This run uses the ASAP7 PDK with modified .lib files. The gates' delay, capacitance and power values were changed, so the results differ from those of the original ASAP7. The other PDK files (.lef, .gds, wire RC) are unchanged.

`src/rtl/snake_pkg.sv`:
```
// Shared playfield bounds, reward type encoding and scheduler state encoding.
package snake_pkg;

  localparam int unsigned X_MIN = 4;
  localparam int unsigned X_MAX = 19;
  localparam int unsigned Y_MIN = 2;
  localparam int unsigned Y_MAX = 9;

  localparam logic [7:0] LFSR_SEED = 8'h5A;
  // Right-shifting Galois form of x^8 + x^6 + x^5 + x^4 + 1
  localparam logic [7:0] LFSR_TAPS = 8'hB8;

  typedef enum logic [1:0] {
    RW_NONE = 2'd0,
    RW_T1   = 2'd1,
    RW_T2   = 2'd2,
    RW_T3   = 2'd3
  } rw_type_e;

  typedef enum logic [2:0] {
    S_IDLE,
    S_WAIT,
    S_DRAW,
    S_QUERY,
    S_SHOW
  } rs_state_e;

  function automatic rw_type_e draw_type(input logic [7:0] r);
    if (r <= 8'd100) return RW_T1;
    if (r <= 8'd200) return RW_T2;
    return RW_T3;
  endfunction

endpackage

```
`src/rtl/reward_lfsr8.sv`:
```
// Free-running 8-bit Galois LFSR; the seed must be non-zero.
module reward_lfsr8
  import snake_pkg::*;
#(
  parameter logic [7:0] SEED = LFSR_SEED
) (
  input  logic       clk,
  input  logic       rst,
  output logic [7:0] q
);

  logic [7:0] q_q, q_d;

  always_comb begin
    q_d = q_q >> 1;
    if (q_q[0]) q_d = q_d ^ LFSR_TAPS;
  end

  always_ff @(posedge clk or posedge rst) begin
    if (rst) q_q <= SEED;
    else     q_q <= q_d;
  end

  assign q = q_q;

endmodule

```
`src/rtl/reward_spawn_scheduler.sv`:
```
// Reward placement sequencer: random delay, candidate draw, occupancy query, display.
module reward_spawn_scheduler
  import snake_pkg::*;
#(
  parameter int unsigned BASE_TICKS = 20,
  parameter int unsigned STAY_TICKS = 40,
  parameter int unsigned MAX_RETRY  = 8,
  parameter int unsigned X_OFF      = X_MIN,
  parameter int unsigned Y_OFF      = Y_MIN
) (
  input  logic       clk,
  input  logic       rst,
  input  logic       tick,
  input  logic       enable,
  input  logic       clear,
  output logic       occ_req,
  output logic [5:0] occ_x,
  output logic [5:0] occ_y,
  input  logic       occ_ack,
  input  logic       occ_hit,
  input  logic       eaten,
  output logic       reward_valid,
  output logic [5:0] reward_x,
  output logic [5:0] reward_y,
  output logic [1:0] reward_type,
  output logic       place_fail
);

  localparam logic [8:0] BASE_W    = 9'(BASE_TICKS);
  localparam logic [7:0] STAY_LAST = 8'(STAY_TICKS - 1);
  localparam logic [3:0] RETRY_W   = 4'(MAX_RETRY);
  localparam logic [5:0] XOFF_W    = 6'(X_OFF);
  localparam logic [5:0] YOFF_W    = 6'(Y_OFF);

  logic [7:0] lfsr;

  reward_lfsr8 #(.SEED(LFSR_SEED)) u_lfsr (
    .clk (clk),
    .rst (rst),
    .q   (lfsr)
  );

  rs_state_e  state_q, state_d;
  logic [8:0] delay_q, delay_d;
  logic [8:0] wait_cnt_q, wait_cnt_d;
  logic [7:0] stay_cnt_q, stay_cnt_d;
  logic [3:0] retry_q, retry_d;
  logic [5:0] cand_x_q, cand_x_d;
  logic [5:0] cand_y_q, cand_y_d;
  rw_type_e   cand_type_q, cand_type_d;
  logic       occ_req_q, occ_req_d;
  logic       rw_valid_q, rw_valid_d;
  logic [5:0] rw_x_q, rw_x_d;
  logic [5:0] rw_y_q, rw_y_d;
  rw_type_e   rw_type_q, rw_type_d;
  logic       fail_q, fail_d;

  logic tick_en;
  assign tick_en = tick & enable;

  always_comb begin
    state_d     = state_q;
    delay_d     = delay_q;
    wait_cnt_d  = wait_cnt_q;
    stay_cnt_d  = stay_cnt_q;
    retry_d     = retry_q;
    cand_x_d    = cand_x_q;
    cand_y_d    = cand_y_q;
    cand_type_d = cand_type_q;
    occ_req_d   = occ_req_q;
    rw_valid_d  = rw_valid_q;
    rw_x_d      = rw_x_q;
    rw_y_d      = rw_y_q;
    rw_type_d   = rw_type_q;
    fail_d      = 1'b0;

    if (clear) begin
      // Abandons any in-flight occupancy query as well as a shown reward
      state_d     = S_IDLE;
      delay_d     = '0;
      wait_cnt_d  = '0;
      stay_cnt_d  = '0;
      retry_d     = '0;
      cand_x_d    = '0;
      cand_y_d    = '0;
      cand_type_d = RW_NONE;
      occ_req_d   = 1'b0;
      rw_valid_d  = 1'b0;
      rw_x_d      = '0;
      rw_y_d      = '0;
      rw_type_d   = RW_NONE;
    end else begin
      unique case (state_q)
        S_IDLE: begin
          if (enable) begin
            state_d    = S_WAIT;
            delay_d    = BASE_W + {2'b00, lfsr[7:1]};
            wait_cnt_d = '0;
            retry_d    = '0;
          end
        end
        S_WAIT: begin
          if (wait_cnt_q == delay_q) state_d = S_DRAW;
          else if (tick_en)          wait_cnt_d = wait_cnt_q + 9'd1;
        end
        S_DRAW: begin
          cand_x_d    = {2'b00, lfsr[3:0]} + XOFF_W;
          cand_y_d    = {3'b000, lfsr[6:4]} + YOFF_W;
          cand_type_d = draw_type(lfsr);
          occ_req_d   = 1'b1;
          state_d     = S_QUERY;
        end
        S_QUERY: begin
          if (occ_ack) begin
            occ_req_d = 1'b0;
            if (!occ_hit) begin
              state_d    = S_SHOW;
              stay_cnt_d = '0;
              rw_valid_d = 1'b1;
              rw_x_d     = cand_x_q;
              rw_y_d     = cand_y_q;
              rw_type_d  = cand_type_q;
            end else if (retry_q + 4'd1 == RETRY_W) begin
              state_d = S_IDLE;
              retry_d = '0;
              fail_d  = 1'b1;
            end else begin
              state_d = S_DRAW;
              retry_d = retry_q + 4'd1;
            end
          end
        end
        S_SHOW: begin
          // Eaten and expiry on the same tick collapse into this one exit
          if (eaten || (tick_en && stay_cnt_q == STAY_LAST)) begin
            state_d    = S_IDLE;
            rw_valid_d = 1'b0;
            rw_x_d     = '0;
            rw_y_d     = '0;
            rw_type_d  = RW_NONE;
          end else if (tick_en) begin
            stay_cnt_d = stay_cnt_q + 8'd1;
          end
        end
        default: state_d = S_IDLE;
      endcase
    end
  end

  always_ff @(posedge clk or posedge rst) begin
    if (rst) begin
      state_q     <= S_IDLE;
      delay_q     <= '0;
      wait_cnt_q  <= '0;
      stay_cnt_q  <= '0;
      retry_q     <= '0;
      cand_x_q    <= '0;
      cand_y_q    <= '0;
      cand_type_q <= RW_NONE;
      occ_req_q   <= 1'b0;
      rw_valid_q  <= 1'b0;
      rw_x_q      <= '0;
      rw_y_q      <= '0;
      rw_type_q   <= RW_NONE;
      fail_q      <= 1'b0;
    end else begin
      state_q     <= state_d;
      delay_q     <= delay_d;
      wait_cnt_q  <= wait_cnt_d;
      stay_cnt_q  <= stay_cnt_d;
      retry_q     <= retry_d;
      cand_x_q    <= cand_x_d;
      cand_y_q    <= cand_y_d;
      cand_type_q <= cand_type_d;
      occ_req_q   <= occ_req_d;
      rw_valid_q  <= rw_valid_d;
      rw_x_q      <= rw_x_d;
      rw_y_q      <= rw_y_d;
      rw_type_q   <= rw_type_d;
      fail_q      <= fail_d;
    end
  end

  assign occ_req      = occ_req_q;
  assign occ_x        = cand_x_q;
  assign occ_y        = cand_y_q;
  assign reward_valid = rw_valid_q;
  assign reward_x     = rw_x_q;
  assign reward_y     = rw_y_q;
  assign reward_type  = rw_type_q;
  assign place_fail   = fail_q;

endmodule

```
`config.mk`:
```
export PLATFORM = asap7
export DESIGN_NAME = reward_spawn_scheduler
export DESIGN_NICKNAME = d
export VERILOG_FILES = /design/src/rtl/snake_pkg.sv /design/src/rtl/reward_lfsr8.sv /design/src/rtl/reward_spawn_scheduler.sv
export SDC_FILE = /design/constraint.sdc
export NUM_CORES = 1
export LEC_CHECK = 0
export BC_NLDM_LIB_FILES = /design/modified/asap7sc7p5t_AO_RVT_FF_nldm_211120.lib /design/modified/asap7sc7p5t_INVBUF_RVT_FF_nldm_220122.lib /design/modified/asap7sc7p5t_OA_RVT_FF_nldm_211120.lib /design/modified/asap7sc7p5t_SIMPLE_RVT_FF_nldm_211120.lib /design/modified/asap7sc7p5t_SEQ_RVT_FF_nldm_220123.lib
export BUFFER_PORTS_ARGS = -buffer_cell BUFx2_ASAP7_75t_R
export CAP_MARGIN = 40
export CORE_UTILIZATION = 55
export CORNER = BC
export DETAILED_ROUTE_END_ITERATION = 8
export HOLD_SLACK_MARGIN = 8.0
export PLACE_DENSITY = 0.81
export SLEW_MARGIN = 5
export SYNTH_ARGS = -nofsm -noshare
export SYNTH_HDL_FRONTEND = slang
export SYNTH_SLANG_ARGS = --single-unit
```
`constraint.sdc`:
```
# times in ps, capacitances in fF
create_clock -name clk -period 675 [get_ports clk]
set_clock_uncertainty 10 [all_clocks]
set_input_delay 135 -clock clk [delete_from_list [all_inputs] [get_ports clk]]
set_output_delay 135 -clock clk [all_outputs]
set_load 0.5 [all_outputs]
```
`asap7_excerpts/config.mk`:
```
# Some lines of asap7/config.mk
# The design's config.mk overrides what is set with ?=.
export DONT_USE_CELLS          = *x1p*_ASAP7* *xp*_ASAP7*
export DONT_USE_CELLS          += SDF* ICG*
export PLACE_DENSITY ?= 0.60
export MIN_ROUTING_LAYER       ?= M2
export MIN_CLK_ROUTING_LAYER   ?= M4
export MAX_ROUTING_LAYER       ?= M7
```
`asap7_excerpts/tech.lef`:
```
# Some lines of asap7/lef/asap7_tech_1x_201209.lef
LAYER M1
  TYPE ROUTING ;
  DIRECTION VERTICAL ;
  PITCH 0.036 ;
  WIDTH 0.018 ;
END M1
LAYER M2
  TYPE ROUTING ;
  DIRECTION HORIZONTAL ;
  WIDTH 0.018 ;
  PITCH 0.045 0.036 ;
END M2
LAYER M3
  TYPE ROUTING ;
  DIRECTION VERTICAL ;
  PITCH 0.036 ;
  WIDTH 0.018 ;
END M3
LAYER M4
  TYPE ROUTING ;
  DIRECTION HORIZONTAL ;
  PITCH 0.048 ;
  WIDTH 0.024 ;
END M4
LAYER M5
  TYPE ROUTING ;
  DIRECTION VERTICAL ;
  PITCH 0.048 ;
  WIDTH 0.024 ;
END M5
LAYER M6
  TYPE ROUTING ;
  DIRECTION HORIZONTAL ;
  PITCH 0.064 ;
  WIDTH 0.032 ;
END M6
LAYER M7
  TYPE ROUTING ;
  DIRECTION VERTICAL ;
  PITCH 0.064 ;
  WIDTH 0.032 ;
  TYPE ROUTING ;
  DIRECTION VERTICAL ;
END M7
# Some lines of asap7/lef/asap7sc7p5t_28_R_1x_220121a.lef
SITE asap7sc7p5t
  CLASS CORE ;
  SIZE 0.054 BY 0.270 ;
END asap7sc7p5t
```
`asap7_excerpts/setRC.tcl`:
```
# Some lines of asap7/setRC.tcl
# kohm/um and fF/um, for estimates until the routed wires are extracted.
set_layer_rc -layer M2 -resistance 4.62311E-02 -capacitance 1.84542E-01
set_layer_rc -layer M3 -resistance 3.63251E-02 -capacitance 1.53955E-01
set_layer_rc -layer M4 -resistance 2.03083E-02 -capacitance 1.89434E-01
set_layer_rc -layer M5 -resistance 1.93005E-02 -capacitance 1.71593E-01
set_layer_rc -layer M6 -resistance 1.18619E-02 -capacitance 1.76146E-01
set_layer_rc -layer M7 -resistance 1.25311E-02 -capacitance 1.47030E-01
set_wire_rc -signal -resistance 3.23151E-02 -capacitance 1.73323E-01
set_wire_rc -clock -resistance 5.13971E-02 -capacitance 1.44549E-01
```
`asap7_excerpts/modified/cells.lib`:
```
/* modified .lib: these are not the original PDK's values */
/* Excerpt of the modified library that the flow read. Cells: for some kinds of gate, the type with
   the most instances after synthesis of the first run. Some cells of the worst setup path after
   layout of the first run are included. Some of that path's arcs have their delay table, with only
   the index points near the path's slews and loads. Of an arc's conditions, only those that set its
   delay on the path are kept. Further tables are examples, with their first few index points only.
   All files have the units and conditions of the first. Other cells, attributes and tables are
   omitted. */
/* /design/modified/asap7sc7p5t_AO_RVT_FF_nldm_211120.lib (modified) */
library (asap7sc7p5t_AO_RVT_FF_nldm_211120) {
  delay_model : table_lookup;
  capacitive_load_unit (1,ff);
  leakage_power_unit : "1pW";
  time_unit : "1ps";
  voltage_unit : "1V";
  nom_voltage : 0.77;
  lu_table_template (delay_template_7x7_x1) {
    variable_1 : input_net_transition;
    variable_2 : total_output_net_capacitance;
  }
  cell (AO21x1_ASAP7_75t_R) {
    area : 0.08748;
    leakage_power () {
      value : 176.332;
    }
    pin (Y) {
      direction : output;
      function : "(A1 * A2) + (B)";
      timing () {
        related_pin : "A1";
        timing_sense : positive_unate;
        timing_type : combinational;
        cell_rise (delay_template_7x7_x1) {
          index_1 ("5, 10");
          index_2 ("0.72, 1.44");
          values ( \
            "14.0283, 16.6162", \
            "15.0271, 17.6193" \
          );
        }
      }
    }
    pin (A1) {
      direction : input;
      capacitance : 0.558007;
    }
    pin (A2) {
      direction : input;
      capacitance : 0.570756;
    }
    pin (B) {
      direction : input;
      capacitance : 0.571017;
    }
  }
}
/* /design/modified/asap7sc7p5t_INVBUF_RVT_FF_nldm_220122.lib (modified) */
library (asap7sc7p5t_INVBUF_RVT_FF_nldm_211120) {
  lu_table_template (delay_template_7x7_x1) {
    variable_1 : input_net_transition;
    variable_2 : total_output_net_capacitance;
  }
  power_lut_template (power_template_7x7_x1) {
    variable_1 : input_transition_time;
    variable_2 : total_output_net_capacitance;
  }
  cell (BUFx2_ASAP7_75t_R) {
    area : 0.0729;
    leakage_power () {
      value : 120.03;
    }
    pin (Y) {
      direction : output;
      function : "A";
      timing () {
        related_pin : "A";
        timing_sense : positive_unate;
        timing_type : combinational;
        cell_rise (delay_template_7x7_x1) {
          index_1 ("5, 10");
          index_2 ("1.44, 2.88");
          values ( \
            "20.2761, 23.9304", \
            "22.7125, 26.3574" \
          );
        }
      }
    }
    pin (A) {
      direction : input;
      capacitance : 0.427011;
    }
  }
  cell (INVx1_ASAP7_75t_R) {
    area : 0.04374;
    leakage_power () {
      value : 43.7057;
    }
    pin (Y) {
      direction : output;
      function : "!A";
      timing () {
        related_pin : "A";
        timing_sense : negative_unate;
        timing_type : combinational;
        cell_rise (delay_template_7x7_x1) {
          index_1 ("5, 10, 20");
          index_2 ("0.72, 1.44");
          values ( \
            "5.81731, 8.02926", \
            "7.47277, 9.91282", \
            "9.81556, 13.0567" \
          );
        }
      }
      internal_power () {
        related_pin : "A";
        rise_power (power_template_7x7_x1) {
          index_1 ("5, 10, 20");
          index_2 ("0.72, 1.44, 2.88");
          values ( \
            "0.13738, 0.141489, 0.14486", \
            "0.132274, 0.134746, 0.137249", \
            "0.134057, 0.135024, 0.13583" \
          );
        }
      }
    }
    pin (A) {
      direction : input;
      capacitance : 0.499113;
    }
  }
}
/* /design/modified/asap7sc7p5t_OA_RVT_FF_nldm_211120.lib (modified) */
library (asap7sc7p5t_OA_RVT_FF_nldm_211120) {
  lu_table_template (delay_template_7x7_x1) {
    variable_1 : input_net_transition;
    variable_2 : total_output_net_capacitance;
  }
  power_lut_template (power_template_7x7_x1) {
    variable_1 : input_transition_time;
    variable_2 : total_output_net_capacitance;
  }
  cell (OAI22x1_ASAP7_75t_R) {
    area : 0.1458;
    leakage_power () {
      value : 278.581;
    }
    pin (Y) {
      direction : output;
      function : "(!A1 * !A2) + (!B1 * !B2)";
      timing () {
        related_pin : "A2";
        timing_sense : negative_unate;
        timing_type : combinational;
        when : "(!A1 * B1 * !B2)";
        cell_rise (delay_template_7x7_x1) {
          index_1 ("160, 320");
          index_2 ("0.72, 1.44");
          values ( \
            "39.6732, 47.6721", \
            "55.6391, 65.7917" \
          );
        }
      }
      internal_power () {
        related_pin : "B2";
        when : "(!A1 * A2 * !B1)";
        rise_power (power_template_7x7_x1) {
          index_1 ("5, 10");
          index_2 ("0.72, 1.44");
          values ( \
            "0.473846, 0.475104", \
            "0.465727, 0.466115" \
          );
        }
      }
    }
    pin (A1) {
      direction : input;
      capacitance : 1.13776;
    }
    pin (A2) {
      direction : input;
      capacitance : 1.26843;
    }
    pin (B1) {
      direction : input;
      capacitance : 1.04917;
    }
    pin (B2) {
      direction : input;
      capacitance : 1.1868;
    }
  }
}
/* /design/modified/asap7sc7p5t_SIMPLE_RVT_FF_nldm_211120.lib (modified) */
library (asap7sc7p5t_SIMPLE_RVT_FF_nldm_250407) {
  lu_table_template (delay_template_7x7) {
    variable_1 : input_net_transition;
    variable_2 : total_output_net_capacitance;
  }
  cell (AND3x1_ASAP7_75t_R) {
    area : 0.08748;
    cell_leakage_power : 70.9305;
    leakage_power () {
      value : 70.9305;
    }
    pin (Y) {
      direction : output;
      function : "(A * B * C)";
      timing () {
        related_pin : "A";
        timing_sense : positive_unate;
        timing_type : combinational;
        cell_rise (delay_template_7x7) {
          index_1 ("5, 10, 20");
          index_2 ("0.72, 1.44, 2.88");
          values ( \
            "17.1568, 19.9452, 24.7066", \
            "18.5246, 21.2975, 26.0515", \
            "21.2359, 24.0233, 28.7923" \
          );
        }
      }
    }
    pin (A) {
      direction : input;
      capacitance : 0.476925;
    }
    pin (B) {
      direction : input;
      capacitance : 0.447086;
    }
    pin (C) {
      direction : input;
      capacitance : 0.471154;
    }
  }
  cell (NAND2x1_ASAP7_75t_R) {
    area : 0.08748;
    cell_leakage_power : 129.25;
    leakage_power () {
      value : 129.25;
    }
    pin (Y) {
      direction : output;
      function : "(!A) + (!B)";
      timing () {
        related_pin : "A";
        timing_sense : negative_unate;
        timing_type : combinational;
        cell_rise (delay_template_7x7) {
          index_1 ("5, 10");
          index_2 ("0.72, 1.44");
          values ( \
            "8.84063, 11.1232", \
            "10.7091, 13.0053" \
          );
        }
      }
    }
    pin (A) {
      direction : input;
      capacitance : 0.830815;
    }
    pin (B) {
      direction : input;
      capacitance : 0.832023;
    }
  }
  cell (NOR2x1_ASAP7_75t_R) {
    area : 0.08748;
    cell_leakage_power : 63.3046;
    leakage_power () {
      value : 63.3046;
    }
    pin (Y) {
      direction : output;
      function : "(!A * !B)";
      timing () {
        related_pin : "A";
        timing_sense : negative_unate;
        timing_type : combinational;
        cell_rise (delay_template_7x7) {
          index_1 ("5, 10, 20");
          index_2 ("0.72, 1.44, 2.88");
          values ( \
            "8.9924, 11.496, 16.3928", \
            "10.6076, 13.1912, 18.1125", \
            "12.6886, 15.7689, 21.2372" \
          );
        }
      }
    }
    pin (A) {
      direction : input;
      capacitance : 0.958707;
    }
    pin (B) {
      direction : input;
      capacitance : 0.971687;
    }
  }
  cell (OR2x6_ASAP7_75t_R) {
    area : 0.17496;
    pin (Y) {
      direction : output;
      function : "(A) + (B)";
      timing () {
        related_pin : "B";
        timing_sense : positive_unate;
        timing_type : combinational;
        cell_fall (delay_template_7x7) {
          index_1 ("80, 160");
          index_2 ("2.88, 5.76, 11.52");
          values ( \
            "53.5899, 57.2994, 63.2505", \
            "67.3617, 71.3121, 77.6485" \
          );
        }
      }
    }
    pin (A) {
      direction : input;
      capacitance : 1.06844;
    }
    pin (B) {
      direction : input;
      capacitance : 1.06388;
    }
  }
  cell (OR3x1_ASAP7_75t_R) {
    area : 0.08748;
    cell_leakage_power : 76.447;
    leakage_power () {
      value : 76.447;
    }
    pin (Y) {
      direction : output;
      function : "(A) + (B) + (C)";
      timing () {
        related_pin : "B";
        timing_sense : positive_unate;
        timing_type : combinational;
        cell_fall (delay_template_7x7) {
          index_1 ("20, 40");
          index_2 ("0.72, 1.44");
          values ( \
            "38.4319, 42.8022", \
            "44.4386, 48.9527" \
          );
        }
      }
      timing () {
        related_pin : "C";
        timing_sense : positive_unate;
        timing_type : combinational;
        cell_fall (delay_template_7x7) {
          index_1 ("5, 10, 20, 40");
          index_2 ("5.76, 11.52, 23.04, 46.08");
          values ( \
            "58.0641, 81.4422, 127.143, 218.104", \
            "59.582, 82.9668, 128.669, 219.677", \
            "62.4878, 85.895, 131.561, 222.586", \
            "67.3834, 90.8798, 136.581, 227.596" \
          );
        }
      }
    }
    pin (A) {
      direction : input;
      capacitance : 0.627547;
    }
    pin (B) {
      direction : input;
      capacitance : 0.58866;
    }
    pin (C) {
      direction : input;
      capacitance : 0.620417;
    }
  }
  cell (TIEHIx1_ASAP7_75t_R) {
    area : 0.04374;
    cell_leakage_power : 0.925385;
    leakage_power () {
      value : 0.925385;
    }
    pin (H) {
      direction : output;
      function : "1";
    }
  }
  cell (XOR2x2_ASAP7_75t_R) {
    area : 0.16038;
    cell_leakage_power : 257.084;
    leakage_power () {
      value : 257.084;
    }
    pin (Y) {
      direction : output;
      function : "(A * !B) + (!A * B)";
      timing () {
        related_pin : "A";
        timing_sense : non_unate;
        timing_type : combinational;
        cell_rise (delay_template_7x7) {
          index_1 ("5, 10, 20");
          index_2 ("1.44, 2.88");
          values ( \
            "26.0527, 28.9684", \
            "27.7076, 30.628", \
            "30.5857, 33.5086" \
          );
        }
      }
    }
    pin (A) {
      direction : input;
      capacitance : 0.975909;
    }
    pin (B) {
      direction : input;
      capacitance : 1.06011;
    }
  }
}
/* /design/modified/asap7sc7p5t_SEQ_RVT_FF_nldm_220123.lib (modified) */
library (asap7sc7p5t_SEQ_RVT_FF_nldm_220123) {
  lu_table_template (delay_template_7x7) {
    variable_1 : input_net_transition;
    variable_2 : total_output_net_capacitance;
  }
  power_lut_template (passive_power_template_7x1) {
    variable_1 : input_transition_time;
  }
  cell (DFFASRHQNx1_ASAP7_75t_R) {
    area : 0.37908;
    leakage_power () {
      value : 236.432;
    }
    pin (QN) {
      direction : output;
      function : "IQN";
      timing () {
        related_pin : "CLK";
        timing_sense : non_unate;
        timing_type : rising_edge;
        cell_fall (delay_template_7x7) {
          index_1 ("40, 80, 160");
          index_2 ("2.88, 5.76, 11.52");
          values ( \
            "102.188, 120.019, 148.772", \
            "112.385, 130.208, 158.992", \
            "125.706, 143.517, 172.257" \
          );
        }
      }
    }
    pin (CLK) {
      direction : input;
      capacitance : 0.49812;
      internal_power () {
        when : "(!D * !RESETN * !SETN * !QN)";
        rise_power (passive_power_template_7x1) {
          index_1 ("5, 10, 20");
          values ( \
            "0.244185, 0.240652, 0.23723" \
          );
        }
      }
    }
    pin (D) {
      direction : input;
      capacitance : 0.617195;
    }
    pin (RESETN) {
      direction : input;
      capacitance : 0.79488;
    }
    pin (SETN) {
      direction : input;
      capacitance : 1.15282;
    }
    ff (IQN,IQNN) {
      clear : "!SETN";
      clocked_on : "CLK";
      next_state : "!D";
      preset : "!RESETN";
    }
  }
}
```
The following results are with the modified .lib, not the original.
# The excerpt's cells in the synthesized netlist of the first run
# synth_cell_usage
cell_type	count	area_um2
DFFASRHQNx1	65	24.640
INVx1	62	2.712
AO21x1	25	2.187
OR3x1	25	2.187
OAI22x1	19	2.770
BUFx2	19	1.385
NAND2x1	18	1.575
AND3x1	14	1.225
NOR2x1	11	0.962
XOR2x2	10	1.604
OR2x6	1	0.175
TIEHIx1	1	0.044
types not in the excerpt (25)	98	11.066
total	368	52.532

# Cell delays on the worst setup path of the routed design of the first run
# Loads are pin plus wire capacitance. Wire resistance can move a delay away from a plain table lookup.
# layout_path_start
path_kind	register to register
launch_clk_at_ps	71.5
# layout_arcs
cell_type	arc	edge_in_out	input_wire_delay_ps	in_slew_ps	fanout	output_load_fF	arc_delay_ps	t_out_ps
DFFASRHQNx1	CLK->QN	rise->fall	0.0	40.9	9	6.24	122.3	193.8
OR2x6	B->Y	fall->fall	0.4	81.5	6	4.87	56.3	250.5
OR3x1	B->Y	fall->fall	0.3	20.2	2	1.31	42.0	292.8
OR3x1	C->Y	fall->fall	0.1	19.9	13	18.77	112.7	405.6
OAI22x1	A2->Y	fall->rise	5.0	174.9	1	0.78	41.9	452.5
# layout_path_end
arrival_ps	452.6
required_time_ps	709.7
setup_slack_ps	257.1

The following results are with the modified .lib, not the original.
==> results of run 1 <==
## Yosys cell counts, types with 10 or more instances
| cell | n | area share [%] |
|---|---|---|
| AND2x2 | 11 | 1.8 |
| AND3x1 | 14 | 2.3 |
| AO21x1 | 25 | 4.2 |
| BUFx2 | 19 | 2.6 |
| DFFASRHQNx1 | 65 | 47 |
| INVx1 | 62 | 5.2 |
| NAND2x1 | 18 | 3.0 |
| NOR2x1 | 11 | 1.8 |
| OA211x2 | 16 | 3.6 |
| OAI22x1 | 19 | 5.3 |
| OR3x1 | 25 | 4.2 |
| XOR2x2 | 10 | 3.1 |
## area by class of cell
type / instances / share of cell area [%]
Tie cell: 71 / 5.17
Multi-Input combinational cell: 209 / 37.2
Clock buffer: 10 / 1.82
Clock inverter: 5 / 1.94
Timing Repair Buffer: 32 / 4.71
Inverter: 64 / 4.80
Sequential cell: 65 / 41.0
Tap cell: 70 / 3.40
## placed cells by master, fill, tap and decap left out, types with 3 or more instances in the layout
cell type     n
TIELOx1       6
AND2x2       11
AND5x1        4
NOR2x1       11
OR3x1        25
AO221x1       5
OAI22x1      19
AO21x1       25
OA211x2      16
OR2x2         8
AOI21x1       3
AND4x1        8
NAND2x1      18
BUFx2        39
OAI21x1       8
TIEHIx1      65
AND3x1       14
DFFASRHQNx1  65
OA21x2        8
XOR2x2       10
INVx1        61
OR4x1         5
## kinds of logic after synthesis
| group | Yosys count | share of synthesized area (%) |
|---|---|---|
| AO/OA/AOI/OAI | 88 | 19.5 |
| flip-flops | 65 | 46.9 |
| buffers and inverters | 92 | 10.4 |
| other | 2 | 0.167 |
| AND/OR/NAND/NOR | 109 | 19.3 |
| XOR/XNOR | 12 | 3.66 |
## metrics by stage
stage          utilization [%]  cell area, um^2
3_5_place_dp              63.0             57.8
4_1_cts                   65.4             60.1
6_report                  65.4             60.1
3_3_place_gp              62.3             57.2
5_1_grt                   65.4             60.1
2_1_floorplan                -             55.5
## power by group through the flow
stage	registers, uW	logic, uW	clock network (uW)
after global placement	86.0	89.6	0
after CTS	84.1	92.4	92.4
final	84.3	93.0	91.3
after global routing	84.9	97.6	96.7
after detailed placement	86.2	91.9	0
after floorplan	82.5	86.4	0
## state kept, by name (all words and copies together) (netlist names), 5 cells and up
name,cells
delay_q,8
occ_x,5
reward_x,5
stay_cnt_q,8
u_lfsr.q,8
wait_cnt_q,9
## worst max-delay path by stage
stage | from | to | cells after the start
6_report | state_q[1] | reward_x[2] | 4
5_1_grt | state_q[1] | reward_x[2] | 4
4_1_cts | state_q[1] | reward_x[2] | 4
3_5_place_dp | occ_ack | reward_y[0] | 5
3_3_place_gp | occ_ack | reward_x[2] | 5
2_1_floorplan | clear | occ_y[3] | 8
## worst max-delay path, delay by kind of cell, from the launching register on
kind               cells  cell delay (ps)
DFF                    1              122
AOI/OAI and AO/OA      1               42
and+or+nand+nor        3              211
## layer usage
layer,track usage (%),wire length [um]
M6,0,0
M7,0,0
M3,15.9,441
M2,19.8,342
M4,2.13,89
M5,2.90,30
==> results_dict.tcl, run 1 <==
set metrics [dict create \
    holdWs_ps 34.6 \
    cts_max_path_buffers 2 \
    cp-start-kind "flip-flop" \
    worstPathCellList "OR2x6, OR3x1, OR3x1, OAI22x1" \
    reg2reg_to "reward_x[2]" \
    drt-vias-per-instance 6.77 \
    port-buffer-count 30 \
    cpPeakStageDelay_ps 122 \
    grt_overflow 0 \
    drv_slew 0 \
    cts_tree "built" \
    seq_power_share_pct 31.4 \
    netlist_area_um2 52.5 \
    cts_setup_buffers 0 \
    dp.cells 511 \
    finalPower_uw 269 \
    final-seq-area_um2 24.6 \
    place_ws_ps 260 \
    power.switching_uw 120 \
    crit_top_cell "OR3x1" \
    cts_resized 0 \
    grt_max_degree 28 \
    p_sw_share_pct 44.7 \
    power_density_nw_per_um2 4470 \
    grtUsageTotal_pct 8.28 \
    dr.first_iter.drc_count 124 \
    worstMarginPinSlew_ps 203 \
    cts_buffers 9 \
    ys_ff_latch 65 \
    die_x_um 11.8 \
    max_freq_mhz 2390 \
    critPathRequiredTime_ps 710 \
    worstSetupPathType "flip-flop to flip-flop" \
    min_path_type "input pin to asynchronous set/reset pin" \
    rsz0062_at_grt "false" \
    clk_latency_ps 73 \
    layout_min_cycle_time_ps 418 \
    async_reset_ff_share_pct 100 \
    yosys_warnings 1 \
    peakVddDrop_v 0.00162 \
    drt_pass1_iterations 4 \
    area_growth_syn_to_layout_pct 14.4 \
    drt-total-wl_um 903 \
    die_area_um2 139 \
    rrSetupSlack_ps 257 \
    drcViolationCount 0 \
    n_fill_cell 467 \
    postRouteAntennaNets 0 \
    rows 35 \
    setup_violations 0 \
    cts_num_sinks 65 \
    hold_buffers 0 \
    drive_above_1_share_pct 24.3 \
    yosysSeqAreaShare_pct 46.9 \
    syn_avg_cell_area_um2 0.143 \
    dpl.hpwl_um 671 \
    cp_slowest_cell "DFFASRHQNx1" \
    die_h_um 11.8 \
    final_cells 526 \
    clk_pin_slew_ps 44 \
    ys.flop_type "DFFASRHQNx1" \
    cp_max_fo 13 \
    grt_pass1_wl_mm 1.49 \
    clock-root-buffer "BUFx2" \
    gp_congestion 0.533 \
    timing.rr.start "state_q[1]" \
    htree_levels 3 \
    io_pins 37 \
    setup_ws_ps 257 \
    grt_pass1_vias 3220 \
    internal-power_uw 149 \
    synth_cells 368 \
    reg2reg_depth 4 \
    clock_power_share_pct 34.0 \
    p_leak_uw 0.0407 \
    fin_nets 460 \
    setup_tns_ps 0 \
    multi_input_area_um2 22.3 \
    start_util_pct 57.2 \
    finalCritPeriodShare_pct 61.9 \
    max_slew_margin_pct 36.6 \
    antenna_cells 0 \
    comb_power_share_pct 34.6 \
    hold_viol 0 \
    end_kind "flip-flop" \
    drv_cap 0 \
    num_vias 3563 \
    arrival_ps 453 \
    core_um2 91.9 \
    ys_types 37 \
    avgRoutedWirePerCell_um 1.72 \
    status "finished clean" \
]
Note: power is estimated with default switching activity, not from simulation.
==> run 2, diff against run 1 <==
--- a/config.mk
+++ b/config.mk
@@ -8,11 +8,11 @@
 export BC_NLDM_LIB_FILES = /design/modified/asap7sc7p5t_AO_RVT_FF_nldm_211120.lib /design/modified/asap7sc7p5t_INVBUF_RVT_FF_nldm_220122.lib /design/modified/asap7sc7p5t_OA_RVT_FF_nldm_211120.lib /design/modified/asap7sc7p5t_SIMPLE_RVT_FF_nldm_211120.lib /design/modified/asap7sc7p5t_SEQ_RVT_FF_nldm_220123.lib
 export BUFFER_PORTS_ARGS = -buffer_cell BUFx2_ASAP7_75t_R
 export CAP_MARGIN = 40
-export CORE_UTILIZATION = 55
+export CORE_UTILIZATION = 54
 export CORNER = BC
 export DETAILED_ROUTE_END_ITERATION = 8
 export HOLD_SLACK_MARGIN = 8.0
-export PLACE_DENSITY = 0.81
+export PLACE_DENSITY = 0.83
 export SLEW_MARGIN = 5
 export SYNTH_ARGS = -nofsm -noshare
 export SYNTH_HDL_FRONTEND = slang
==> constraint.sdc (replaced) <==
# times in ps, capacitances in fF
create_clock -name clk -period 352 [get_ports clk]
set_clock_uncertainty 10 [all_clocks]
set_input_delay 70.4 -clock clk [delete_from_list [all_inputs] [get_ports clk]]
set_output_delay 70.4 -clock clk [all_outputs]
set_load 0.5 [all_outputs]
The following results are with the modified .lib, not the original.
==> run 2 against run 1 <==
Register-to-register slack lost 250 ps. Routed wire length grew 3.1%. Clock-buffer cell count is the same. Critical endpoint is now wait_cnt_q[8]. Flip-flop and latch count is the same. Critical path depth grew 3. First-iteration DRC count grew 2.4%. Sequential power grew 85%. Cell area grew 4.0%. Largest power group unchanged. Clock power grew 100%. Sequential share of layout area shrank 1.6 points. Worst setup slack lost 250 ps. Cell count grew 5.7%.
==> results_dict.tcl, run 2 (synthesized netlist as in run 1, its figures left out) <==
set metrics [dict create \
    cts_max_path_buffers 2 \
    dr.first_iter.drc_count 127 \
    htree_levels 3 \
    power_density_nw_per_um2 8660 \
    clk_pin_slew_ps 43 \
    path_delay_family "simple AND/OR/NAND/NOR gates" \
    io_pins 37 \
    hold_viol 0 \
    num_vias 3732 \
    drive_above_1_share_pct 29.1 \
    rsz0062_at_grt "false" \
    die_x_um 11.9 \
    arrival_ps 385 \
    crit_start "delay_q[1]" \
    drv_cap 0 \
    path_buf_inv 1 \
    critPathRequiredTime_ps 393 \
    fin_nets 487 \
    core_um2 95.5 \
    internal-power_uw 300 \
    cts_buffers 9 \
    grt_pass1_wl_mm 1.54 \
    layout_min_cycle_time_ps 343 \
    die_h_um 11.9 \
    min_path_type "input pin to flip-flop" \
    drv_slew 0 \
    drcViolationCount 0 \
    end_kind "flip-flop" \
    grtUsageTotal_pct 8.47 \
    drt-total-wl_um 931 \
    drt-vias-per-instance 6.71 \
    cp_max_fo 4 \
    worstPathCellList "XOR2x2, OR3x1, OR4x1, BUFx3, NAND2x1, OA211x2, AO221x1" \
    dpl.hpwl_um 678 \
    worstMarginPinSlew_ps 140 \
    avgRoutedWirePerCell_um 1.67 \
    comb_power_share_pct 36.5 \
    n_fill_cell 484 \
    clk_latency_ps 74 \
    final_cells 556 \
    gp_congestion 0.582 \
    cp_slowest_cell "DFFASRHQNx1" \
    postRouteAntennaNets 0 \
    regMostFlops "wait_cnt_q" \
    setup_violations 0 \
    grt_pass1_vias 3390 \
    area_growth_syn_to_layout_pct 18.9 \
    largest_reg_flops 9 \
    worstSetupPathType "flip-flop to flip-flop" \
    max_slew_margin_pct 56.1 \
    final-seq-area_um2 24.6 \
    cp-start-kind "flip-flop" \
    timing.rr.start "delay_q[1]" \
    peakVddDrop_v 0.00332 \
    clock_power_share_pct 34.6 \
    rows 36 \
    cts_tree "built" \
    grt_max_degree 39 \
    p_leak_uw 0.0452 \
    multi_input_area_um2 22.4 \
    setup_tns_ps 0 \
    die_area_um2 141 \
    drt_pass1_iterations 4 \
    clock-root-buffer "BUFx2" \
    dp.cells 532 \
    antenna_cells 0 \
    finalCritPeriodShare_pct 97.5 \
    cts_num_sinks 65 \
    p_sw_share_pct 44.5 \
    cpPeakStageDelay_ps 99 \
    status "finished clean" \
    min_from "occ_ack" \
    port-buffer-count 30 \
    start_util_pct 55.0 \
    power.switching_uw 241 \
    layout_common_cells "DFFASRHQNx1, TIEHIx1, INVx1" \
    max_freq_mhz 2910 \
    seq_power_share_pct 28.9 \
    grt_overflow 0 \
]
-- run 2: path summary, 6_finish.rpt --
path | to | slack [ps] | cells after the start
worst max-delay path | wait_cnt_q[8] | 9 | 7
worst min-delay path | state_q[1] | 15 | 4
worst max register to register | wait_cnt_q[8] | 9 | 7
worst min register to register | retry_q[3] | 56 | 1
max in group asynchronous | retry_q[0] | 195 | 5
min in group asynchronous | reward_y[1] | 24 | 4
-- run 2: power by group through the flow --
| stage | clock [uW] | sequential, uW | combinational [uW] |
|---|---|---|---|
| global route | 198 | 158 | 205 |
| CTS | 187 | 156 | 192 |
| floorplan | 0 | 158 | 166 |
| detailed placement | 0 | 160 | 190 |
| finish | 187 | 156 | 197 |
| global placement | 0 | 160 | 187 |
-- run 2: through the flow --
stage                     power (uW)  utilization, %  cell area [um^2]  setup WS [ps]  hold WS, ps
after floorplan                  324               -              55.5           1.75         53.9
after global placement           347            62.0              59.2           21.1         56.3
after detailed placement         350            62.0              59.2           16.6         58.2
after CTS                        535            65.0              62.1           4.33         8.15
after global routing             561            65.4              62.5           2.04         11.1
final                            541            65.4              62.5           8.67         14.9
-- run 2: worst reg2reg max path, stage by stage (launching register included) --
cell,delay (ps)
DFFASRHQNx1,99
XOR2x2,29
OR3x1,34
OR4x1,52
BUFx3,34
NAND2x1,14
OA211x2,31
AO221x1,18
-- run 2: cell type report --
cell class,instances,share of cell area (%)
sequential,65,39.4
multi-input combinational,209,35.9
timing repair buffer,59,7.61
tie,71,4.97
inverter,64,4.62
tap,72,3.36
clock inverter,6,2.38
clock buffer,10,1.75
-- run 2: timing repair --
item                       4_1_cts  5_1_grt
setup endpoints to repair        0        3
hold buffers                     5        1
hold endpoints to repair        37        2
setup buffers                    0        2
resized for setup                0        2
-- run 2: routing by layer --
layer / wire length [um] / global-route usage [%] / vias up
M7: 0 / 0 / -
M6: 0 / 0 / 0
M5: 31 / 3.04 / 0
M4: 94 / 2.12 / 36
M3: 481 / 16.8 / 261
M2: 324 / 19.7 / 2051
M1: - / - / 1384
==> run 3, diff against run 2 <==
--- a/config.mk
+++ b/config.mk
@@ -5,14 +5,15 @@
 export SDC_FILE = /design/constraint.sdc
 export NUM_CORES = 1
 export LEC_CHECK = 0
+export ABC_AREA = 1
 export BC_NLDM_LIB_FILES = /design/modified/asap7sc7p5t_AO_RVT_FF_nldm_211120.lib /design/modified/asap7sc7p5t_INVBUF_RVT_FF_nldm_220122.lib /design/modified/asap7sc7p5t_OA_RVT_FF_nldm_211120.lib /design/modified/asap7sc7p5t_SIMPLE_RVT_FF_nldm_211120.lib /design/modified/asap7sc7p5t_SEQ_RVT_FF_nldm_220123.lib
 export BUFFER_PORTS_ARGS = -buffer_cell BUFx2_ASAP7_75t_R
 export CAP_MARGIN = 40
-export CORE_UTILIZATION = 54
+export CORE_UTILIZATION = 45
 export CORNER = BC
 export DETAILED_ROUTE_END_ITERATION = 8
 export HOLD_SLACK_MARGIN = 8.0
-export PLACE_DENSITY = 0.83
+export PLACE_DENSITY = 0.72
 export SLEW_MARGIN = 5
 export SYNTH_ARGS = -nofsm -noshare
 export SYNTH_HDL_FRONTEND = slang
The following results are with the modified .lib, not the original.
==> run 3 against run 2 <==
Worst setup slack better by 13 ps. Non-clock buffer count is 20 lower. Sequential share of layout area is 1.2 points lower. Flip-flop and latch count did not move. Critical path depth is the same. Power increased by 8.5%. Clock-buffer cell count is 1 higher. Highest routed layer unchanged. Synthesized cell count up 11%. Via count down 6.3%. Synthesized area rose by 4.8%. Clock power increased by 11%. Worst hold slack worse by 2.2 ps. Critical path type unchanged.
==> results_dict.tcl, run 3 <==
set metrics [dict create \
    path_delay_family "simple AND/OR/NAND/NOR gates" \
    ys.flop_type "DFFASRHQNx1" \
    drv_slew 0 \
    worstSetupPathType "flip-flop to flip-flop" \
    drcViolationCount 0 \
    die_area_um2 171 \
    cts_tree "built" \
    drt-vias-per-instance 5.89 \
    layout_commonest_cell "INVx1" \
    clk_latency_ps 73 \
    htree_levels 3 \
    cts_resized 0 \
    antenna_cells 0 \
    num_vias 3496 \
    place_area_um2 61.5 \
    max_slew_margin_pct 67.0 \
    hold_viol 0 \
    path_buf_inv 1 \
    clock-root-buffer "BUFx4" \
    cts_max_path_buffers 2 \
    fin_nets 517 \
    min_path_type "input pin to flip-flop" \
    rsz0062_at_grt "false" \
    peakVddDrop_v 0.00347 \
    power_density_nw_per_um2 9120 \
    ys_types 29 \
    ys_ff_latch 65 \
    critPathRequiredTime_ps 395 \
    synth_top_area_cell "DFFASRHQNx1" \
    syn_avg_cell_area_um2 0.135 \
    holdWs_ps 12.7 \
    largest_reg_flops 9 \
    yosys_warnings 1 \
    die_h_um 13.1 \
    cp.depth 7 \
    design_area_um2 64.4 \
    layout_common_cells "INVx1, NAND2x1, DFFASRHQNx1, TIEHIx1, BUFx2" \
    gp_congestion 0.554 \
    grt_overflow 0 \
    hold_buffers 5 \
    p_leak_uw 0.0462 \
    finalCritPeriodShare_pct 93.9 \
    max_freq_mhz 3030 \
    drt-total-wl_um 899 \
    cts_setup_buffers 0 \
    start_util_pct 46.3 \
    dpl.hpwl_um 693 \
    die_x_um 13.1 \
    dr.first_iter.drc_count 86 \
    yosysMostFrequentCell "INVx1" \
    drive_above_1_share_pct 19.8 \
    drv_cap 0 \
    grt_pass1_vias 3412 \
    cp-start-kind "flip-flop" \
    reg2reg_depth 7 \
    min_path_cells 4 \
    rrSetupSlack_ps 22 \
    end_kind "flip-flop" \
    netlist_area_um2 55.1 \
    arrival_ps 373 \
    cp_max_fo 13 \
    port-buffer-count 30 \
    clk_pin_slew_ps 26 \
    cts_buffers 9 \
    io_pins 37 \
    regMostFlops "wait_cnt_q" \
    async_reset_ff_share_pct 100 \
    synth_commonest_cells "INVx1, NAND2x1, DFFASRHQNx1" \
    synth.top_cell.area_share_pct 44.7 \
    area_growth_syn_to_layout_pct 16.9 \
    cts_num_sinks 65 \
    layout_min_cycle_time_ps 330 \
    synthTopCellsByArea "DFFASRHQNx1, NAND2x1, INVx1" \
    yosysSeqAreaShare_pct 44.7 \
    setup_violations 0 \
    grt_max_degree 39 \
    worstPathCellList "INVx1, NOR2x2, AND2x4, NAND2x2, OAI21x1, NOR2x1, AO22x2" \
    grtUsageTotal_pct 7.06 \
    grt_pass1_wl_mm 1.52 \
    cpPeakStageDelay_ps 94 \
    worstMarginPinSlew_ps 106 \
    core_um2 119 \
    avgRoutedWirePerCell_um 1.51 \
    setup_tns_ps 0 \
    rows 40 \
    synth_cells 409 \
    drt_pass1_iterations 4 \
    postRouteAntennaNets 0 \
    cp_slowest_cell "DFFASRHQNx1" \
    status "finished clean" \
]
-- run 3: cell types whose count changed in the layout (fill, tap and decap cells not counted), moves of 16 or more --
cell     change
NAND2x1     +62
OA211x2     -16
BUFx3       -18
OR3x1       -25
OAI22x1     -19
INVx1       +29
-- run 3: cells by family after synthesis --
family / Yosys count / synth area share, %
simple gates: 142 / 24.3
buf+inv: 112 / 10.3
compound gates: 69 / 14.9
flops: 65 / 44.7
xor+xnor: 19 / 5.53
other cells: 2 / 0.159
-- run 3: worst reg2reg max path: stages (launching register included) --
cell and delay (ps):
DFFASRHQNx1 94, INVx1 27, NOR2x2 18, AND2x4 24, NAND2x2 15, OAI21x1 29
NOR2x1 53, AO22x2 39
-- run 3: through the flow --
| step | total power [uW] | instances | setup WS [ps] | utilization [%] |
|---|---|---|---|---|
| finish | 587 | 594 | 21.6 | 54.1 |
| global route | 615 | 594 | 8.38 | 54.1 |
| CTS | 592 | 594 | 23.9 | 54.1 |
| detailed placement | 383 | 573 | 29.7 | 51.7 |
| global placement | 381 | 573 | 36.3 | 51.7 |
| floorplan | 358 | 478 | 44.7 | - |
-- run 3: layout make-up --
| type | instances | area, um^2 |
|---|---|---|
| Clock buffer | 11 | 1.59 |
| Clock inverter | 5 | 0.948 |
| Fill cell | 635 | 54.6 |
| Inverter | 93 | 4.11 |
| Multi-Input combinational cell | 230 | 24.7 |
| Sequential cell | 65 | 24.6 |
| Tap cell | 80 | 2.33 |
| Tie cell | 71 | 3.11 |
| Timing Repair Buffer | 39 | 2.96 |
-- run 3: layer usage --
metal | up-vias | track usage, % | part of all wire, % | wire length [um]
M1 | 1377 | - | - | -
M2 | 1939 | 15.4 | 38 | 340
M5 | 0 | 3.00 | 3.3 | 30
M4 | 30 | 1.93 | 7.7 | 69
M6 | 0 | 0 | 0 | 0
M7 | - | 0 | 0 | 0
M3 | 150 | 14.3 | 51 | 458
-- run 3: worst paths after layout --
check,start,endpoint
worst max register to register,state_q[2],reward_x[2]
worst min-delay path,enable,delay_q[7]
min in group asynchronous,rst,reward_valid
worst min register to register,u_lfsr.q[1],u_lfsr.q[0]
worst max-delay path,state_q[2],reward_x[2]
max in group asynchronous,rst,stay_cnt_q[7]
-- run 3: report_power, final --
part,switching [uW],internal (uW)
registers,19.8,144
clock network,107,99.5
logic,142,74.1
